**config.mk**
```make
export PLATFORM = ihp-sg13g2
export DESIGN_NAME = drive_state_controller_flat
export DESIGN_NICKNAME = d
export VERILOG_FILES = /design/src/rtl/drive_pkg.sv /design/src/rtl/drive_state_controller_if.sv /design/src/rtl/btn_rise_detect.sv /design/src/rtl/drive_state_controller.sv /design/src/flat_wrapper.sv
export SDC_FILE = /design/constraint.sdc
export NUM_CORES = 1
export LEC_CHECK = 0
export BUFFER_PORTS_ARGS = -buffer_cell sg13g2_buf_2
export CORE_MARGIN = 25
export CORE_UTILIZATION = 25
export DETAILED_ROUTE_END_ITERATION = 8
export HOLD_SLACK_MARGIN = 0.15
export PLACE_DENSITY_LB_ADDON = 0.3
export SLEW_MARGIN = 20
export SYNTH_ARGS = -nofsm -noshare
export SYNTH_HDL_FRONTEND = slang
export SYNTH_SLANG_ARGS = --single-unit
```
**constraint.sdc**
```tcl
create_clock -name clk -period 2.04 [get_ports clk]
set_input_delay 0.102 -clock clk [delete_from_list [all_inputs] [get_ports clk]]
set_output_delay 0.102 -clock clk [all_outputs]
set_load 0.03 [all_outputs]
```
**src/rtl/drive_pkg.sv**
```systemverilog
// rtl/drive_pkg.sv - shared gear/speed definitions for the drive state controller and display blocks
//
// Purpose: gear limits, speed width, FSM state encoding, the gear->max_level lookup
//          and the speed_value packing used by the speed FND path.
// Ports:   none (package).
package drive_pkg;

  localparam int         SPEED_W  = 4;
  localparam logic [2:0] GEAR_MIN = 3'd1;
  localparam logic [2:0] GEAR_MAX = 3'd5;

  typedef enum logic [1:0] {
    ST_COAST = 2'd0,
    ST_ACCEL = 2'd1,
    ST_BRAKE = 2'd2
  } drive_state_e;

  // Highest speed level reachable in each gear; out-of-range gears map to gear 1.
  function automatic logic [SPEED_W-1:0] max_lv(input logic [2:0] gear);
    case (gear)
      3'd2:    return 4'd3;
      3'd3:    return 4'd5;
      3'd4:    return 4'd7;
      3'd5:    return 4'd9;
      default: return 4'd1;
    endcase
  endfunction

  function automatic logic [31:0] pack_speed(input logic [SPEED_W-1:0] speed,
                                             input logic [SPEED_W-1:0] max_level);
    return {24'd0, max_level, speed};
  endfunction

endpackage

```
**src/rtl/drive_state_controller_if.sv**
```systemverilog
// rtl/drive_state_controller_if.sv - driver button inputs and speed/gear outputs of the drive controller
//
// Purpose: bundles the button levels and the registered speed/gear results.
// Signals: btn_accel, btn_brake, btn_gear_up, btn_gear_dn (levels, driven by master)
//          speed_value[31:0] = {24'd0, max_level, speed}, gear[2:0] (driven by slave)
// Modports: master = button source / display side, slave = drive_state_controller.
interface drive_state_controller_if;

  logic        btn_accel;
  logic        btn_brake;
  logic        btn_gear_up;
  logic        btn_gear_dn;
  logic [31:0] speed_value;
  logic [2:0]  gear;

  modport master (
    output btn_accel, btn_brake, btn_gear_up, btn_gear_dn,
    input  speed_value, gear
  );

  modport slave (
    input  btn_accel, btn_brake, btn_gear_up, btn_gear_dn,
    output speed_value, gear
  );

endinterface

```
**src/rtl/btn_rise_detect.sv**
```systemverilog
// rtl/btn_rise_detect.sv - single-cycle pulse on the rising edge of a button level
//
// Purpose: one history register; pulse_o = btn_i & ~history.
// Ports:   clk_i (clock), rst_i (sync active-high reset, history cleared),
//          btn_i (button level), pulse_o (combinational rising-edge pulse)
module btn_rise_detect (
  input  logic clk_i,
  input  logic rst_i,
  input  logic btn_i,
  output logic pulse_o
);

  logic hist_q;

  always_ff @(posedge clk_i) begin
    if (rst_i) begin
      hist_q <= 1'b0;
    end else begin
      hist_q <= btn_i;
    end
  end

  assign pulse_o = btn_i & ~hist_q;

endmodule

```
**src/rtl/drive_state_controller.sv**
```systemverilog
// rtl/drive_state_controller.sv - turns accel/brake/gear buttons into speed level, max level and gear
//
// Purpose: ACCEL/BRAKE/COAST FSM recomputed each cycle from the pedals; a step counter
//          applies +/-1 speed steps, gear buttons act on rising edges, downshifts clamp speed.
// Config:  define DRIVE_AUTO_SHIFT_EN to upshift automatically when saturated in ACCEL.
// Params:  STEP_CYCLES  cycles per step while a pedal is held (>=1)
//          COAST_CYCLES cycles per -1 step while coasting (>=1)
// Ports:   clk (clock), rst (sync active-high reset)
//          bus (slave): btn_* in, speed_value {24'd0, max_level, speed} out, gear out
module drive_state_controller #(
  parameter logic [15:0] STEP_CYCLES  = 16'd4,
  parameter logic [15:0] COAST_CYCLES = 16'd8
) (
  input  logic                    clk,
  input  logic                    rst,
  drive_state_controller_if.slave bus
);

  import drive_pkg::*;

  drive_state_e        state_q, state_d;
  logic [15:0]         cnt_q, cnt_d, cnt_lim;
  logic [SPEED_W-1:0]  speed_q, speed_d;
  logic [SPEED_W-1:0]  max_cur, max_dn;
  logic [2:0]          gear_q, gear_d;
  logic                up_p, dn_p;
  logic                step, man_up, man_dn, auto_up;

  btn_rise_detect u_up_edge (
    .clk_i   (clk),
    .rst_i   (rst),
    .btn_i   (bus.btn_gear_up),
    .pulse_o (up_p)
  );

  btn_rise_detect u_dn_edge (
    .clk_i   (clk),
    .rst_i   (rst),
    .btn_i   (bus.btn_gear_dn),
    .pulse_o (dn_p)
  );

  assign max_cur = max_lv(gear_q);
  assign max_dn  = max_lv(gear_q - 3'd1);

  always_comb begin
    state_d = ST_COAST;
    cnt_d   = cnt_q + 16'd1;
    step    = 1'b0;
    gear_d  = gear_q;
    speed_d = speed_q;

    if (bus.btn_brake) begin
      state_d = ST_BRAKE;
    end else if (bus.btn_accel) begin
      state_d = ST_ACCEL;
    end

    cnt_lim = (state_q == ST_COAST) ? (COAST_CYCLES - 16'd1) : (STEP_CYCLES - 16'd1);

    // Entering a new state restarts the step period on that same edge.
    if (state_d != state_q) begin
      cnt_d = 16'd0;
    end else if (cnt_q >= cnt_lim) begin
      cnt_d = 16'd0;
      step  = 1'b1;
    end

    // Simultaneous up and down edges cancel each other.
    man_up = up_p & ~dn_p & (gear_q < GEAR_MAX);
    man_dn = dn_p & ~up_p & (gear_q > GEAR_MIN);

`ifdef DRIVE_AUTO_SHIFT_EN
    // Any manual edge this cycle suppresses the automatic upshift.
    auto_up = step & (state_q == ST_ACCEL) & (speed_q == max_cur) &
              (gear_q < GEAR_MAX) & ~up_p & ~dn_p;
`else
    auto_up = 1'b0;
`endif

    if (man_up || auto_up) begin
      gear_d = gear_q + 3'd1;
    end else if (man_dn) begin
      gear_d = gear_q - 3'd1;
    end

    if (step) begin
      if (state_q == ST_ACCEL) begin
        if (speed_q < max_cur) speed_d = speed_q + 4'd1;
      end else if (speed_q != 4'd0) begin
        speed_d = speed_q - 4'd1;
      end
    end

    // Clamp after the step so a coinciding accel step cannot exceed the new ceiling.
    if (man_dn && (speed_d > max_dn)) begin
      speed_d = max_dn;
    end
  end

  always_ff @(posedge clk) begin
    if (rst) begin
      state_q <= ST_COAST;
      cnt_q   <= 16'd0;
      speed_q <= '0;
      gear_q  <= GEAR_MIN;
    end else begin
      state_q <= state_d;
      cnt_q   <= cnt_d;
      speed_q <= speed_d;
      gear_q  <= gear_d;
    end
  end

  assign bus.speed_value = pack_speed(speed_q, max_cur);
  assign bus.gear        = gear_q;

endmodule

```
**src/flat_wrapper.sv**
```systemverilog
// flat-port wrapper written by rule: the top's interface ports become plain ports
module drive_state_controller_flat import drive_pkg::*;
#(
  parameter logic [15:0] STEP_CYCLES  = 16'd4,
  parameter logic [15:0] COAST_CYCLES = 16'd8
)
  (clk, rst, bus_btn_accel, bus_btn_brake, bus_btn_gear_up, bus_btn_gear_dn, bus_speed_value, bus_gear);
  drive_state_controller_if bus_i ();
  input  logic clk;
  input  logic rst;
  input wire logic [$bits(bus_i.btn_accel)-1:0] bus_btn_accel;
  input wire logic [$bits(bus_i.btn_brake)-1:0] bus_btn_brake;
  input wire logic [$bits(bus_i.btn_gear_up)-1:0] bus_btn_gear_up;
  input wire logic [$bits(bus_i.btn_gear_dn)-1:0] bus_btn_gear_dn;
  output wire logic [$bits(bus_i.speed_value)-1:0] bus_speed_value;
  output wire logic [$bits(bus_i.gear)-1:0] bus_gear;
  assign bus_i.btn_accel = bus_btn_accel;
  assign bus_i.btn_brake = bus_btn_brake;
  assign bus_i.btn_gear_up = bus_btn_gear_up;
  assign bus_i.btn_gear_dn = bus_btn_gear_dn;
  assign bus_speed_value = bus_i.speed_value;
  assign bus_gear = bus_i.gear;
  drive_state_controller #(.STEP_CYCLES(STEP_CYCLES), .COAST_CYCLES(COAST_CYCLES)) u_core (.clk(clk), .rst(rst), .bus(bus_i));
endmodule
```
**ihp-sg13g2_excerpts/config.mk**
```make
# From ihp-sg13g2/config.mk (excerpt)
# The design's config.mk overrides what is set with ?=.
export DONT_USE_CELLS += \
sg13g2_lgcp_1 \
sg13g2_sighold \
sg13g2_slgcp_1 \
sg13g2_dfrbp_2
export MIN_ROUTING_LAYER    ?= Metal2
export MAX_ROUTING_LAYER    ?= Metal5
```
**ihp-sg13g2_excerpts/tech.lef**
```lef
# From ihp-sg13g2/lef/sg13g2_tech.lef (excerpt)
LAYER Metal2
  TYPE ROUTING ;
  DIRECTION VERTICAL ;
  PITCH 0.48 ;
  WIDTH 0.20 ;
END Metal2
LAYER Metal3
  TYPE ROUTING ;
  DIRECTION HORIZONTAL ;
  PITCH 0.42 ;
  WIDTH 0.20 ;
END Metal3
LAYER Metal4
  TYPE ROUTING ;
  DIRECTION VERTICAL ;
  PITCH 0.48 ;
  WIDTH 0.20 ;
END Metal4
LAYER Metal5
  TYPE ROUTING ;
  DIRECTION HORIZONTAL ;
  PITCH 0.42 ;
  WIDTH 0.20 ;
END Metal5
# From ihp-sg13g2/lef/sg13g2_stdcell.lef (excerpt)
SITE CoreSite
  CLASS CORE ;
  SIZE 0.48 BY 3.78 ;
END CoreSite
```
**ihp-sg13g2_excerpts/setRC.tcl**
```tcl
# From ihp-sg13g2/setRC.tcl (excerpt)
# kohm/um and pF/um, for estimates until the routed wires are extracted.
set_layer_rc -layer Metal2 -resistance 2.53519E-03 -capacitance 1.69121E-04
set_layer_rc -layer Metal3 -resistance 1.54329E-03 -capacitance 1.82832E-04
set_layer_rc -layer Metal4 -resistance 6.31424E-04 -capacitance 1.66454E-04
set_layer_rc -layer Metal5 -resistance 6.84051E-04 -capacitance 8.57431E-05
set_wire_rc -signal -resistance 2.07259E-03 -capacitance 1.73072E-04
set_wire_rc -clock -resistance 2.48603E-03 -capacitance 1.44812E-04
```
**ihp-sg13g2_excerpts/cells.lib**
```liberty
/* An excerpt, not the whole library; the values are those that the flow read. It holds, for a
   selection of cell families, the type with the most total area after synthesis (run 1). It also
   covers part of the worst setup path after synthesis (run 1). Delay tables are given for some arcs
   of that path, cut to the rows and columns near its slews and loads. Of an arc's conditions, only
   those that set its delay on the path are kept. Further tables are examples, with their first few
   index points only. Everything else is left out. */
/* ihp-sg13g2/lib/sg13g2_stdcell_typ_1p20V_25C.lib */
library (sg13g2_stdcell_typ_1p20V_25C) {
  delay_model : table_lookup;
  capacitive_load_unit (1,pf);
  leakage_power_unit : "1pW";
  time_unit : "1ns";
  voltage_unit : "1V";
  nom_temperature : 25;
  nom_voltage : 1.2;
  operating_conditions (sg13g2_stdcell_typ_1p20V_25C) {
    process : 1;
    temperature : 25;
    voltage : 1.2;
  }
  power_lut_template (POWER_7x7ds1) {
    variable_1 : input_transition_time;
    variable_2 : total_output_net_capacitance;
  }
  lu_table_template (TIMING_DELAY_7x7ds1) {
    variable_1 : input_net_transition;
    variable_2 : total_output_net_capacitance;
  }
  power_lut_template (passive_POWER_7x1ds1) {
    variable_1 : input_transition_time;
  }
  cell (sg13g2_a221oi_1) {
    area : 14.5152;
    pin (Y) {
      direction : "output";
      function : "!((A1*A2)+(B1*B2)+C1)";
      timing () {
        related_pin : "B2";
        timing_sense : negative_unate;
        timing_type : combinational;
        when : "(A1 * !A2 * B1 * !C1)";
        cell_fall (TIMING_DELAY_7x7ds1) {
          index_1 ("0.0186, 0.0966, 0.174");
          index_2 ("0.001, 0.0234, 0.039");
          values ( \
            "0.0498867, 0.144557, 0.208951", \
            "0.0800068, 0.18212, 0.247017", \
            "0.100425, 0.214726, 0.282057" \
          );
        }
      }
    }
    pin (A1) {
      direction : "input";
      capacitance : 0.00296655;
      rise_capacitance : 0.00294125;
      fall_capacitance : 0.00299185;
    }
    pin (A2) {
      direction : "input";
      capacitance : 0.00300247;
      rise_capacitance : 0.00305076;
      fall_capacitance : 0.00295419;
    }
    pin (B1) {
      direction : "input";
      capacitance : 0.00292453;
      rise_capacitance : 0.00291621;
      fall_capacitance : 0.00293285;
    }
    pin (B2) {
      direction : "input";
      capacitance : 0.00302059;
      rise_capacitance : 0.00308525;
      fall_capacitance : 0.00295594;
    }
    pin (C1) {
      direction : "input";
      capacitance : 0.0028559;
      rise_capacitance : 0.00293337;
      fall_capacitance : 0.00277843;
    }
  }
  cell (sg13g2_buf_1) {
    area : 7.2576;
    cell_leakage_power : 110.317;
    pin (X) {
      direction : "output";
      function : "A";
      internal_power () {
        related_pin : "A";
        rise_power (POWER_7x7ds1) {
          index_1 ("0.0186, 0.0966, 0.174");
          index_2 ("0.001, 0.0234, 0.039");
          values ( \
            "0.00571442, 0.00612442, 0.00611389", \
            "0.00544305, 0.00577911, 0.00585591", \
            "0.00548104, 0.00572757, 0.00573619" \
          );
        }
      }
    }
    pin (A) {
      direction : "input";
      capacitance : 0.00226339;
      rise_capacitance : 0.00229273;
      fall_capacitance : 0.00223405;
    }
  }
  cell (sg13g2_buf_16) {
    area : 45.36;
    pin (X) {
      direction : "output";
      function : "A";
      timing () {
        related_pin : "A";
        timing_sense : positive_unate;
        timing_type : combinational;
        cell_rise (TIMING_DELAY_7x7ds1) {
          index_1 ("0.174, 0.3294");
          index_2 ("0.001, 0.3744, 0.624");
          values ( \
            "0.118026, 0.195208, 0.238981", \
            "0.153532, 0.234971, 0.278392" \
          );
        }
      }
    }
    pin (A) {
      direction : "input";
      capacitance : 0.0170499;
      rise_capacitance : 0.0173358;
      fall_capacitance : 0.016764;
    }
  }
  cell (sg13g2_dfrbpq_1) {
    area : 48.9888;
    cell_leakage_power : 510.516;
    pin (Q) {
      direction : "output";
      function : "IQ";
      timing () {
        related_pin : "CLK";
        timing_sense : non_unate;
        timing_type : rising_edge;
        cell_rise (TIMING_DELAY_7x7ds1) {
          index_1 ("0.0186, 0.0966");
          index_2 ("0.0234, 0.039, 0.0648");
          values ( \
            "0.221556, 0.264872, 0.336742", \
            "0.259702, 0.303134, 0.374646" \
          );
        }
      }
    }
    pin (CLK) {
      direction : "input";
      capacitance : 0.00276968;
      rise_capacitance : 0.00296935;
      fall_capacitance : 0.00253673;
      internal_power () {
        rise_power (passive_POWER_7x1ds1) {
          index_1 ("0.0186, 0.0966, 0.174");
          values ( \
            "0.0110468, 0.0106605, 0.0106869" \
          );
        }
      }
    }
    pin (D) {
      direction : "input";
      capacitance : 0.00141962;
      rise_capacitance : 0.00140953;
      fall_capacitance : 0.00142972;
    }
    pin (RESET_B) {
      direction : "input";
      capacitance : 0.00508666;
      rise_capacitance : 0.00509659;
      fall_capacitance : 0.00507838;
    }
    ff (IQ,IQN) {
      clear : "RESET_B'";
      clocked_on : "CLK";
      next_state : "D";
    }
  }
  cell (sg13g2_nand2b_1) {
    area : 9.072;
    pin (Y) {
      direction : "output";
      function : "!(!A_N*B)";
      timing () {
        related_pin : "B";
        timing_sense : negative_unate;
        timing_type : combinational;
        cell_fall (TIMING_DELAY_7x7ds1) {
          index_1 ("0.0186, 0.0966, 0.174");
          index_2 ("0.001, 0.0234, 0.039");
          values ( \
            "0.0378554, 0.132506, 0.196462", \
            "0.0611691, 0.167966, 0.232847", \
            "0.0754259, 0.198831, 0.266945" \
          );
        }
      }
    }
    pin (A_N) {
      direction : "input";
      capacitance : 0.00224218;
      rise_capacitance : 0.0022721;
      fall_capacitance : 0.00221226;
    }
    pin (B) {
      direction : "input";
      capacitance : 0.00302537;
      rise_capacitance : 0.00314371;
      fall_capacitance : 0.00290704;
    }
  }
  cell (sg13g2_nor2_1) {
    area : 7.2576;
    cell_leakage_power : 82.9235;
    pin (Y) {
      direction : "output";
      function : "!(A+B)";
    }
    pin (A) {
      direction : "input";
      capacitance : 0.00304068;
      rise_capacitance : 0.00301218;
      fall_capacitance : 0.00306918;
    }
    pin (B) {
      direction : "input";
      capacitance : 0.00291906;
      rise_capacitance : 0.00299277;
      fall_capacitance : 0.00284534;
    }
  }
  cell (sg13g2_nor4_2) {
    area : 21.7728;
    pin (Y) {
      direction : "output";
      function : "!(A+B+C+D)";
      timing () {
        related_pin : "B";
        timing_sense : negative_unate;
        timing_type : combinational;
        cell_fall (TIMING_DELAY_7x7ds1) {
          index_1 ("0.0186, 0.0966, 0.174, 0.3294");
          index_2 ("0.001, 0.0468, 0.078");
          values ( \
            "0.028477, 0.0832335, 0.11843", \
            "0.0602531, 0.130685, 0.167733", \
            "0.0791979, 0.167678, 0.210402", \
            "0.105038, 0.224296, 0.277721" \
          );
        }
      }
    }
    pin (A) {
      direction : "input";
      capacitance : 0.00575888;
      rise_capacitance : 0.00569235;
      fall_capacitance : 0.0058254;
    }
    pin (B) {
      direction : "input";
      capacitance : 0.00571716;
      rise_capacitance : 0.00569981;
      fall_capacitance : 0.0057345;
    }
    pin (C) {
      direction : "input";
      capacitance : 0.00567206;
      rise_capacitance : 0.00570015;
      fall_capacitance : 0.00564397;
    }
    pin (D) {
      direction : "input";
      capacitance : 0.00553397;
      rise_capacitance : 0.00571868;
      fall_capacitance : 0.00534926;
    }
  }
  cell (sg13g2_o21ai_1) {
    area : 9.072;
    cell_leakage_power : 126.64;
    pin (Y) {
      direction : "output";
      function : "!((A1+A2)*B1)";
      timing () {
        related_pin : "B1";
        timing_sense : negative_unate;
        timing_type : combinational;
        when : "(!A1 * A2)";
        cell_rise (TIMING_DELAY_7x7ds1) {
          index_1 ("0.0186, 0.0966, 0.174");
          index_2 ("0.001, 0.0234");
          values ( \
            "0.0262113, 0.103863", \
            "0.049992, 0.147256", \
            "0.0625123, 0.18345" \
          );
        }
      }
    }
    pin (A1) {
      direction : "input";
      capacitance : 0.00337155;
      rise_capacitance : 0.00346418;
      fall_capacitance : 0.00327892;
    }
    pin (A2) {
      direction : "input";
      capacitance : 0.0033406;
      rise_capacitance : 0.00352754;
      fall_capacitance : 0.00315366;
    }
    pin (B1) {
      direction : "input";
      capacitance : 0.00320963;
      rise_capacitance : 0.00329962;
      fall_capacitance : 0.00311964;
    }
  }
  cell (sg13g2_or4_2) {
    area : 16.3296;
    pin (X) {
      direction : "output";
      function : "(A+B+C+D)";
      timing () {
        related_pin : "A";
        timing_sense : positive_unate;
        timing_type : combinational;
        cell_fall (TIMING_DELAY_7x7ds1) {
          index_1 ("0.0186, 0.0966");
          index_2 ("0.001, 0.0468, 0.078");
          values ( \
            "0.231704, 0.337034, 0.381946", \
            "0.257882, 0.363022, 0.408834" \
          );
        }
      }
    }
    pin (A) {
      direction : "input";
      capacitance : 0.00256792;
      rise_capacitance : 0.0025786;
      fall_capacitance : 0.00255723;
    }
    pin (B) {
      direction : "input";
      capacitance : 0.00249513;
      rise_capacitance : 0.00252724;
      fall_capacitance : 0.00246302;
    }
    pin (C) {
      direction : "input";
      capacitance : 0.0024635;
      rise_capacitance : 0.00251222;
      fall_capacitance : 0.00241478;
    }
    pin (D) {
      direction : "input";
      capacitance : 0.00237806;
      rise_capacitance : 0.00248319;
      fall_capacitance : 0.00227294;
    }
  }
}
```
The excerpt's cells in the synthesized netlist (run 1)
Cells by type
  dfrbpq_1: number 27, total area 1322.7 um2
  buf_1: number 25, total area 181.4 um2
  o21ai_1: number 20, total area 181.4 um2
  nor2_1: number 18, total area 130.6 um2
  a221oi_1: number 5, total area 72.6 um2
  nor4_2: number 3, total area 65.3 um2
  buf_16: number 1, total area 45.4 um2
  nand2b_1: number 5, total area 45.4 um2
  or4_2: number 1, total area 16.3 um2
  types not in the excerpt (30): number 105, total area 1061.2 um2
  all cells: number 210, total area 3122.4 um2

Cell delays on the worst setup path before layout (run 1)
Ideal clock, no wire load.
Launch
  path kind: reg-to-reg
  clock arrival at the launching flip-flop: 0.0000 ns
Arcs
  dfrbpq_1: timing arc CLK -> Q, edges rise -> rise, input slew 0.0000 ns, fanout 3, load capacitance 0.0496 pF, cell delay 0.2854 ns, arrival at the output 0.2854 ns
  buf_16: timing arc A -> X, edges rise -> rise, input slew 0.2082 ns, fanout 10, load capacitance 0.0348 pF, cell delay 0.1329 ns, arrival at the output 0.4183 ns
  nand2b_1: timing arc B -> Y, edges rise -> fall, input slew 0.0316 ns, fanout 3, load capacitance 0.0092 pF, cell delay 0.0772 ns, arrival at the output 0.4956 ns
  nor3_1: timing arc B -> Y, edges fall -> rise, input slew 0.0701 ns, fanout 1, load capacitance 0.0057 pF, cell delay 0.1302 ns, arrival at the output 0.6257 ns
  nor4_2: timing arc B -> Y, edges rise -> fall, input slew 0.1140 ns, fanout 3, load capacitance 0.0087 pF, cell delay 0.0770 ns, arrival at the output 0.7027 ns
  or4_2: timing arc A -> X, edges fall -> fall, input slew 0.0489 ns, fanout 4, load capacitance 0.0141 pF, cell delay 0.2721 ns, arrival at the output 0.9748 ns
  nand2_2: timing arc B -> Y, edges fall -> rise, input slew 0.0709 ns, fanout 4, load capacitance 0.0121 pF, cell delay 0.0598 ns, arrival at the output 1.0346 ns
  a221oi_1: timing arc B2 -> Y, edges rise -> fall, input slew 0.0532 ns, fanout 4, load capacitance 0.0110 pF, cell delay 0.1068 ns, arrival at the output 1.1414 ns
  or4_1: timing arc A -> X, edges fall -> fall, input slew 0.1142 ns, fanout 1, load capacitance 0.0031 pF, cell delay 0.2250 ns, arrival at the output 1.3664 ns
  o21ai_1: timing arc B1 -> Y, edges fall -> rise, input slew 0.0426 ns, fanout 1, load capacitance 0.0014 pF, cell delay 0.0351 ns, arrival at the output 1.4015 ns
End of the path
  arrival time: 1.4015 ns
  required time: 1.9131 ns
  slack: 0.5116 ns

==> flow_summary.json, run 1 <==
{
  "placementRows": 29,
  "initial_core_util_pct": 25.7,
  "layout_common_cells": "tielo, tiehi, dfrbpq_1, o21ai_1, nor2_1",
  "rsz0062_at_grt": "false",
  "grt_pass1_wl_um": 8760,
  "ir_worst_vdd_mv": 2.65,
  "netlist_area_um2": 3120,
  "route.final.wire_length_um": 5800,
  "worst_pin_slew_ns": 0.266,
  "grt-ovfl-total": 0,
  "cts-root-buf": "buf_4",
  "setup_viol": 0,
  "die_area_um2": 26200,
  "required_ns": 2.13,
  "grt_pass1_vias": 1430,
  "tritoncts": "done",
  "p_leak_nw": 539,
  "grtUsageTotal_pct": 3.00,
  "final_nets": 284,
  "synth-main-ff-cell": "dfrbpq_1",
  "clock_latency_ns": 0.19,
  "drive_gt1_share_pct": 11.2,
  "hold_violations": 0,
  "io_pins": 41,
  "antenna_found_initial": 0,
  "dp_slack_ns": 0.323,
  "period_share_pct": 86.9,
  "cts_inserted_buffers": 5,
  "drc": 0,
  "clkTransAtPathRegs_ns": 0.05,
  "clkSinkCount": 27,
  "relSlewSlack_pct": 89.4,
  "drtIter0Drc": 92,
  "clock_skew_ns": 0.00807,
  "startpoint_type": "register",
  "layout_commonest_cell": "tielo",
  "gp_congestion": 0.497,
  "yosysSeqAreaShare_pct": 42.4,
  "endpoint_kind": "register",
  "dr.pass1.iters": 4,
  "maxCapViolCount": 0,
  "ys_ff_latch": 27,
  "cp_max_fo": 7,
  "area_growth_syn_to_layout_pct": 15.7,
  "cts_max_path_buffers": 2,
  "via_per_inst": 5.07,
  "min_period_ns": 1.77,
  "setup_tns_ns": 0,
  "core-area_um2": 12200,
  "drv_fanout": 0,
  "syn_area_per_cell_um2": 14.9,
  "crit_type": "reg2reg",
  "ant_nets": 0,
  "slew_violations": 0,
  "htreeDepth": 2,
  "yosysUniqueCellTypes": 39,
  "critical_path_arrival_ns": 1.86,
  "num_tap_cells": 0,
  "synthCells": 210,
  "port_buffers": 15,
  "clock.fmax_mhz": 564,
  "status": "completed",
  "cts_resized": 0,
  "die_y_um": 162,
  "setup_ws_ns": 0.267,
  "hold_class": "in2reg",
  "holdWs_ns": 0.240,
  "grt_max_degree": 9,
  "fill_cells": 853,
  "die_w_um": 162,
  "dpl.hpwl_um": 4720,
  "vias": 1404,
  "routedWlPerCell_um": 20.9,
  "power_density_nw_per_um2": 314,
  "diodes": 0,
  "rrSetupSlack_ns": 0.27,
  "ys_warn_count": 1
}
[state kept, by name, indices dropped and copies added, names as in the netlist]
signal                   cells
u_core.cnt_q                16
u_core.bus.gear              3
u_core.u_dn_edge.hist_q      1
u_core.speed_q               4
u_core.u_up_edge.hist_q      1
u_core.state_q               2
[power by group]
group / internal (mW) / switching, mW
Combinational: 0.0597 / 0.124
Clock: 0.0923 / 0.113
Sequential: 0.731 / 0.0140
Total: 0.883 / 0.251
[worst max-delay path, cell delays in order (launching register included)]
cell and delay, ns:
dfrbpq_1 0.24, buf_1 0.20, and2_1 0.17, nor3_1 0.06, nor4_2 0.21, or4_2 0.20
nand2_2 0.08, a221oi_1 0.27, nor4_1 0.12, a21o_1 0.12
[through the flow]
stage                     area (um^2)  power, mW  instances  util, %
after CTS                        3610       1.14        277     29.7
after detailed placement         3450      0.931        266     28.4
after floorplan                  3580      0.914        273        -
after global routing             3610       1.19        277     29.7
final                            3610       1.13        277     29.7
after global placement           3450      0.933        266     28.4
[repair_timing]
action,in CTS,in global routing
hold endpoints to repair,5,0
hold buffers,5,0
setup buffers,0,0
[worst paths after layout]
kind                     startpoint                  to  cells past startpoint
setup / recovery  u_core.speed_q[1]   u_core.speed_q[0]                      9
hold / removal      bus_btn_gear_dn  u_core.bus.gear[0]                      5
setup reg to reg  u_core.speed_q[1]   u_core.speed_q[0]                      9
hold reg to reg     u_core.cnt_q[0]     u_core.cnt_q[0]                      1
[synth_stat cells (3+ instances only)]
cell,count,area share [%]
a21oi_1,9,2.6
o21ai_1,20,5.8
or2_1,3,0.87
a22oi_1,6,2.1
a221oi_1,5,2.3
buf_8,3,2.3
dfrbpq_1,27,42
and2_1,7,2.0
nor2b_1,9,2.6
inv_1,8,1.4
nor4_2,3,2.1
nand4_1,5,1.7
nor4_1,3,1.0
nand2_1,13,3.0
a21o_1,3,1.2
nand3_1,7,2.0
nor2_1,18,4.2
nor3_1,7,2.0
buf_1,25,5.8
nand2b_1,5,1.5
[cell families after synthesis]
kind of cell	Yosys count	synth area share, %
simple gates	91	27.8
other cells	2	0.465
buf+inv	41	12.4
flops	27	42.4
mux	1	0.581
xor+xnor	3	1.39
compound gates	45	15.0
[area by class of cell]
cell class / count / area [um^2] / area share, %
Multi-Input combinational cell: 140 / 1400 / 38.7
Sequential cell: 27 / 1320 / 36.6
Tie cell: 65 / 472 / 13.1
Timing Repair Buffer: 30 / 290 / 8.04
Clock buffer: 5 / 72.6 / 2.01
Inverter: 9 / 50.8 / 1.41
Clock inverter: 1 / 5.44 / 0.151
[metal layers]
| metal | GRT usage (%) | vias to the layer above | wire length (um) |
|---|---|---|---|
| Metal1 | - | 796 | - |
| Metal2 | 7.29 | 584 | 3100 |
| Metal3 | 4.96 | 24 | 2570 |
| Metal4 | 0 | 0 | 129 |
| Metal5 | 0 | - | 0 |
Note: power is estimated with default switching activity, not from simulation.
==> inputs of run 2 (changes only) <==
--- a/config.mk
+++ b/config.mk
@@ -6,6 +6,7 @@
 export NUM_CORES = 1
 export LEC_CHECK = 0
 export BUFFER_PORTS_ARGS = -buffer_cell sg13g2_buf_2
+export CORE_ASPECT_RATIO = 0.8
 export CORE_MARGIN = 25
 export CORE_UTILIZATION = 25
 export DETAILED_ROUTE_END_ITERATION = 8
==> flow_summary.json, run 2 (same netlist as run 1, synthesis figures left out) <==
{
  "startpoint_type": "register",
  "crit_end": "u_core.speed_q[0]",
  "drc": 0,
  "tritoncts": "done",
  "status": "completed",
  "cp_slowest_stage_delay_ns": 0.19,
  "die_area_um2": 26200,
  "clkSinkCount": 27,
  "clock_skew_ns": 0.00505,
  "critical_path_arrival_ns": 1.80,
  "endpoint_kind": "register",
  "wl_metal2_um": 3350,
  "multi_input_area_um2": 1400,
  "die_w_um": 175,
  "drive_gt1_share_pct": 11.6,
  "area_growth_syn_to_layout_pct": 15.9,
  "via_per_inst": 5.26,
  "reg2reg_from": "u_core.bus.gear[2]",
  "largest_reg_flops": 16,
  "metal3_length_um": 2550,
  "seq_area_um2": 1320,
  "clock_latency_ns": 0.20,
  "grt-ovfl-total": 0,
  "rr_endpoint": "u_core.speed_q[0]",
  "dr.pass1.iters": 4,
  "ir_worst_vdd_mv": 3.78,
  "cts_max_path_buffers": 2,
  "power_density_nw_per_um2": 315,
  "cp_max_fo": 8,
  "worst_pin_slew_ns": 0.289,
  "largest-register": "u_core.cnt_q",
  "hold_violations": 0,
  "setup_viol": 0,
  "cp-startpoint": "u_core.bus.gear[2]",
  "initial_core_util_pct": 25.6,
  "min_period_ns": 1.71,
  "crit_slowest_cell": "dfrbpq_1",
  "grtUsageTotal_pct": 3.01,
  "clock.fmax_mhz": 583,
  "setup_tns_ns": 0,
  "required_ns": 2.13,
  "layout_common_cells": "tielo, tiehi, dfrbpq_1, o21ai_1, nor2_1",
  "dpl.hpwl_um": 4880,
  "rrSetupSlack_ns": 0.33,
  "port_buffers": 15,
  "route.final.wire_length_um": 6000,
  "grt_pass1_wl_um": 9110,
  "clkTransAtPathRegs_ns": 0.05,
  "vias": 1458,
  "relSlewSlack_pct": 88.5,
  "placementRows": 26,
  "htreeDepth": 2,
  "cts-root-buf": "buf_4",
  "grt_max_degree": 9,
  "drtIter0Drc": 69,
  "slew_violations": 0,
  "dr_wl_metal4_um": 90,
  "cp_cell_sequence": "buf_1 -> nor2b_2 -> nand4_1 -> a22oi_1 -> nand4_1 -> nand3_1 -> a221oi_1 -> nor4_1 -> a21o_1",
  "io_pins": 41,
  "drv_fanout": 0,
  "antenna_found_initial": 0,
  "ant_nets": 0,
  "die_y_um": 150,
  "crit_type": "reg2reg",
  "routedWlPerCell_um": 21.7,
  "diodes": 0,
  "postLayoutCoreUtil_pct": 29.6,
  "final_nets": 284,
  "gp_congestion": 0.478,
  "num_tap_cells": 0,
  "rsz0062_at_grt": "false",
  "core-area_um2": 12200,
  "cts_inserted_buffers": 5,
  "worstRegToRegCells": 9,
  "grt_pass1_vias": 1452,
  "fill_cells": 847,
  "p_leak_nw": 545,
  "path_common_cell": "nand4_1",
  "period_share_pct": 84.0,
  "layout_commonest_cell": "tielo",
  "hold_class": "in2reg",
  "maxCapViolCount": 0
}
[run 2: cell types whose count changed in the layout (fill, tap and decap cells not counted)]
| cell | before | now |
|---|---|---|
| buf_4 | 5 | 6 |
| buf_1 | 10 | 9 |
[run 2: metrics by stage]
step	hold WS, ns	power (mW)	cells	area, um^2	setup WS (ns)
finish	0.278	1.14	277	3620	0.325
global route	0.296	1.19	277	3620	0.190
CTS	0.273	1.15	277	3620	0.355
detailed placement	0.255	0.934	266	3460	0.386
global placement	0.252	0.936	266	3460	0.328
floorplan	0.160	0.914	273	3580	0.512
[run 2: layout make-up]
class / count / area share (%)
inverter: 9 / 1.40
multi-input combinational: 140 / 38.6
timing repair buffer: 30 / 8.22
clock inverter: 1 / 0.150
clock buffer: 5 / 2.01
sequential: 27 / 36.5
tie: 65 / 13.0
[run 2: where the power goes]
part           internal, mW  switching [mW]
Combinational        0.0611           0.130
Clock                0.0923           0.114
Sequential            0.731          0.0128
[run 2: critical path: cells and delay by family, from the launching register on]
kind,cells,cell delay (ns)
DFF,1,0.19
buffers and inverters,1,0.15
AOI/OAI and AO/OA,3,0.41
and+or+nand+nor,5,0.84
[run 2: timing repair]
item,in CTS,in global routing
gates resized for setup,0,0
hold buffers,5,0
endpoints found under the hold margin,6,0
setup buffers,0,0
[run 2: routing by layer]
| layer | up-vias | track usage, % | part of all wire (%) |
|---|---|---|---|
| Metal1 | 795 | - | - |
| Metal3 | 32 | 4.86 | 42 |
| Metal2 | 623 | 7.49 | 56 |
| Metal4 | 8 | 0 | 1.5 |
| Metal5 | - | 0 | 0.17 |
[run 2: worst min path at each step]
stage | startpoint | endpoint | slack (ns) | cells past startpoint
5_1_grt | bus_btn_gear_up | u_core.speed_q[3] | 0.30 | 4
3_3_place_gp | bus_btn_brake | u_core.state_q[0] | 0.25 | 2
6_report | bus_btn_gear_up | u_core.speed_q[3] | 0.28 | 4
3_5_place_dp | bus_btn_brake | u_core.state_q[0] | 0.25 | 2
2_1_floorplan | bus_btn_brake | u_core.state_q[0] | 0.16 | 1
4_1_cts | bus_btn_gear_up | u_core.speed_q[3] | 0.27 | 4
==> inputs of run 3 (changes only) <==
--- a/config.mk
+++ b/config.mk
@@ -5,6 +5,7 @@
 export SDC_FILE = /design/constraint.sdc
 export NUM_CORES = 1
 export LEC_CHECK = 0
+export ABC_AREA = 1
 export BUFFER_PORTS_ARGS = -buffer_cell sg13g2_buf_2
 export CORE_ASPECT_RATIO = 0.8
 export CORE_MARGIN = 25
==> constraint.sdc (replaced) <==
create_clock -name clk -period 1.7 [get_ports clk]
set_input_delay 0.085 -clock clk [delete_from_list [all_inputs] [get_ports clk]]
set_output_delay 0.085 -clock clk [all_outputs]
set_load 0.03 [all_outputs]
==> flow_summary.json, run 3 <==
{
  "cp_slowest_stage_delay_ns": 0.31,
  "dr.pass1.iters": 4,
  "ir_worst_vdd_mv": 3.40,
  "diodes": 0,
  "grtUsageTotal_pct": 2.64,
  "clock_skew_ns": 0.00163,
  "synthCells": 199,
  "clock.fmax_mhz": 666,
  "postLayoutCoreUtil_pct": 31.6,
  "die_y_um": 144,
  "clkPwrFrac_pct": 15.8,
  "layout_common_cells": "tielo, nor2_1, tiehi, dfrbpq_1, nand2_1",
  "via_per_inst": 4.42,
  "io_pins": 41,
  "cp_max_fo": 8,
  "die_area_um2": 24100,
  "core-area_um2": 10600,
  "grt_pass1_wl_um": 7030,
  "yosysUniqueCellTypes": 24,
  "setup_tns_ns": 0,
  "worst_pin_slew_ns": 0.209,
  "cts-root-buf": "buf_4",
  "route.final.wire_length_um": 4700,
  "period_share_pct": 88.4,
  "swShare_pct": 25.2,
  "place_inst": 252,
  "status": "completed",
  "drv_fanout": 0,
  "clkSinkCount": 27,
  "htreeDepth": 2,
  "drive_gt1_share_pct": 18.9,
  "final_nets": 271,
  "synth.area.top_cells": "dfrbpq_1, nor2_1, nand2_2",
  "hold_class": "in2reg",
  "ant_nets": 0,
  "grt-ovfl-total": 0,
  "ys_warn_count": 1,
  "antenna_found_initial": 0,
  "instances_no_fill": 264,
  "grt_pass1_vias": 1180,
  "p_int_mw": 1.12,
  "placementRows": 24,
  "cts_max_path_buffers": 2,
  "crit_type": "reg2reg",
  "p_leak_nw": 459,
  "startpoint_type": "register",
  "synth_most_common_cell": "nor2_1",
  "setup_viol": 0,
  "holdWs_ns": 0.200,
  "yosysSeqAreaShare_pct": 48.0,
  "min_period_ns": 1.50,
  "required_ns": 1.78,
  "pwr-share-seq_pct": 61.5,
  "syn_area_per_cell_um2": 13.8,
  "routedWlPerCell_um": 17.8,
  "relSlewSlack_pct": 91.7,
  "cp_cell_sequence": "nand2_2 -> nand2_2 -> nand2_2 -> nand2_1 -> nand3_1 -> nand2_2 -> nand3_1 -> nand2b_1 -> nand2_2 -> nand2_2 -> nor2b_2 -> nand2_2 -> nand2_2 -> nand2_1 -> nor2b_1",
  "drtIter0Drc": 46,
  "post-synth-top-area-cell": "dfrbpq_1",
  "grt_max_degree": 9,
  "clock_latency_ns": 0.19,
  "area_growth_syn_to_layout_pct": 21.3,
  "cts_inserted_buffers": 5,
  "gp_congestion": 0.512,
  "ys_ff_latch": 27,
  "synth-main-ff-cell": "dfrbpq_1",
  "critical_path_arrival_ns": 1.58,
  "largest_reg_flops": 16,
  "post-cts-setup-buffer-count": 0,
  "drc": 0,
  "clkTransAtPathRegs_ns": 0.05,
  "endpoint_kind": "register",
  "vias": 1166,
  "die_w_um": 167,
  "dpl.hpwl_um": 3990,
  "tritoncts": "done",
  "slew_violations": 0,
  "p_switching_mw": 0.378,
  "rsz0062_at_grt": "false",
  "path_common_cell": "nand2_2",
  "yosysTopAreaCellShare_pct": 48.0,
  "num_tap_cells": 0,
  "layout_commonest_cell": "tielo",
  "crit_slowest_cell": "dfrbpq_1",
  "hold_violations": 0,
  "power_density_nw_per_um2": 449,
  "pwr-share-comb_pct": 22.7,
  "port_buffers": 15,
  "netlist_top_cells_count": "nor2_1, dfrbpq_1, buf_1",
  "largest-register": "u_core.cnt_q",
  "netlist_area_um2": 2760,
  "initial_core_util_pct": 26.0,
  "maxCapViolCount": 0
}
[run 3: cell count changes in the layout (fill, tap and decap cells not counted), moves of 4 or more]
cell     change
a22oi_1      -6
and2_1       -6
nor2_1      +10
buf_1        -8
o21ai_1     -14
nand2_2     +17
nand2_1      +8
nor2b_1      -4
inv_1       +11
[run 3: metrics by stage]
step                power [mW]  instance area [um^2]  setup slack [ns]
floorplan                 1.20                  3210             0.244
global placement          1.27                  3170             0.186
detailed placement        1.27                  3170             0.229
CTS                       1.52                  3340             0.199
global route              1.58                  3340            0.0805
finish                    1.50                  3340             0.198
[run 3: per-layer routing]
layer / vias to the layer above / wire length (um) / GRT usage [%]
Metal5: - / 0 / 0
Metal1: 686 / - / -
Metal2: 478 / 2500 / 6.20
Metal4: 0 / 1 / 0
Metal3: 2 / 2190 / 4.56
[run 3: timing repair]
item	in CTS	in global routing
resized for setup	0	0
hold buffers	6	0
hold endpoints to repair	6	0
[run 3: worst paths after layout]
kind	from	endpoint	slack, ns	depth (start not counted)
worst max-delay path	u_core.bus.gear[0]	u_core.speed_q[2]	0.20	15
worst min-delay path	bus_btn_brake	u_core.cnt_q[0]	0.20	4
worst max register to register	u_core.bus.gear[0]	u_core.speed_q[2]	0.20	15
worst min register to register	u_core.cnt_q[0]	u_core.cnt_q[0]	0.29	1
[run 3: power by group through the flow]
stage	clock network (mW)	registers [mW]	logic, mW
3_3_place_gp	0	0.935	0.334
5_1_grt	0.275	0.927	0.381
2_1_floorplan	0	0.951	0.252
3_5_place_dp	0	0.935	0.332
4_1_cts	0.253	0.923	0.342
6_report	0.237	0.923	0.340
[run 3: cell families after synthesis]
| logic type | Yosys count | synth area share (%) |
|---|---|---|
| AO/OA/AOI/OAI | 18 | 6.71 |
| other | 2 | 0.527 |
| buffers and inverters | 51 | 12.4 |
| XOR/XNOR | 2 | 1.05 |
| AND/OR/NAND/NOR | 99 | 31.3 |
| flip-flops | 27 | 48.0 |
[run 3: area by class of cell]
type	instances	area [um^2]
fillers	732	7240
multi-input cells	119	1080
inverters	25	154
clock inverters	1	5.44
clock buffers	5	72.6
flip-flops and latches	27	1320
repair buffers	22	241
tie cells	65	472
[run 3: worst max-delay path: cells and delay by family (launching register included)]
family	cells	cell delay (ns)
and+or+nand+nor	15	1.06
DFF	1	0.31
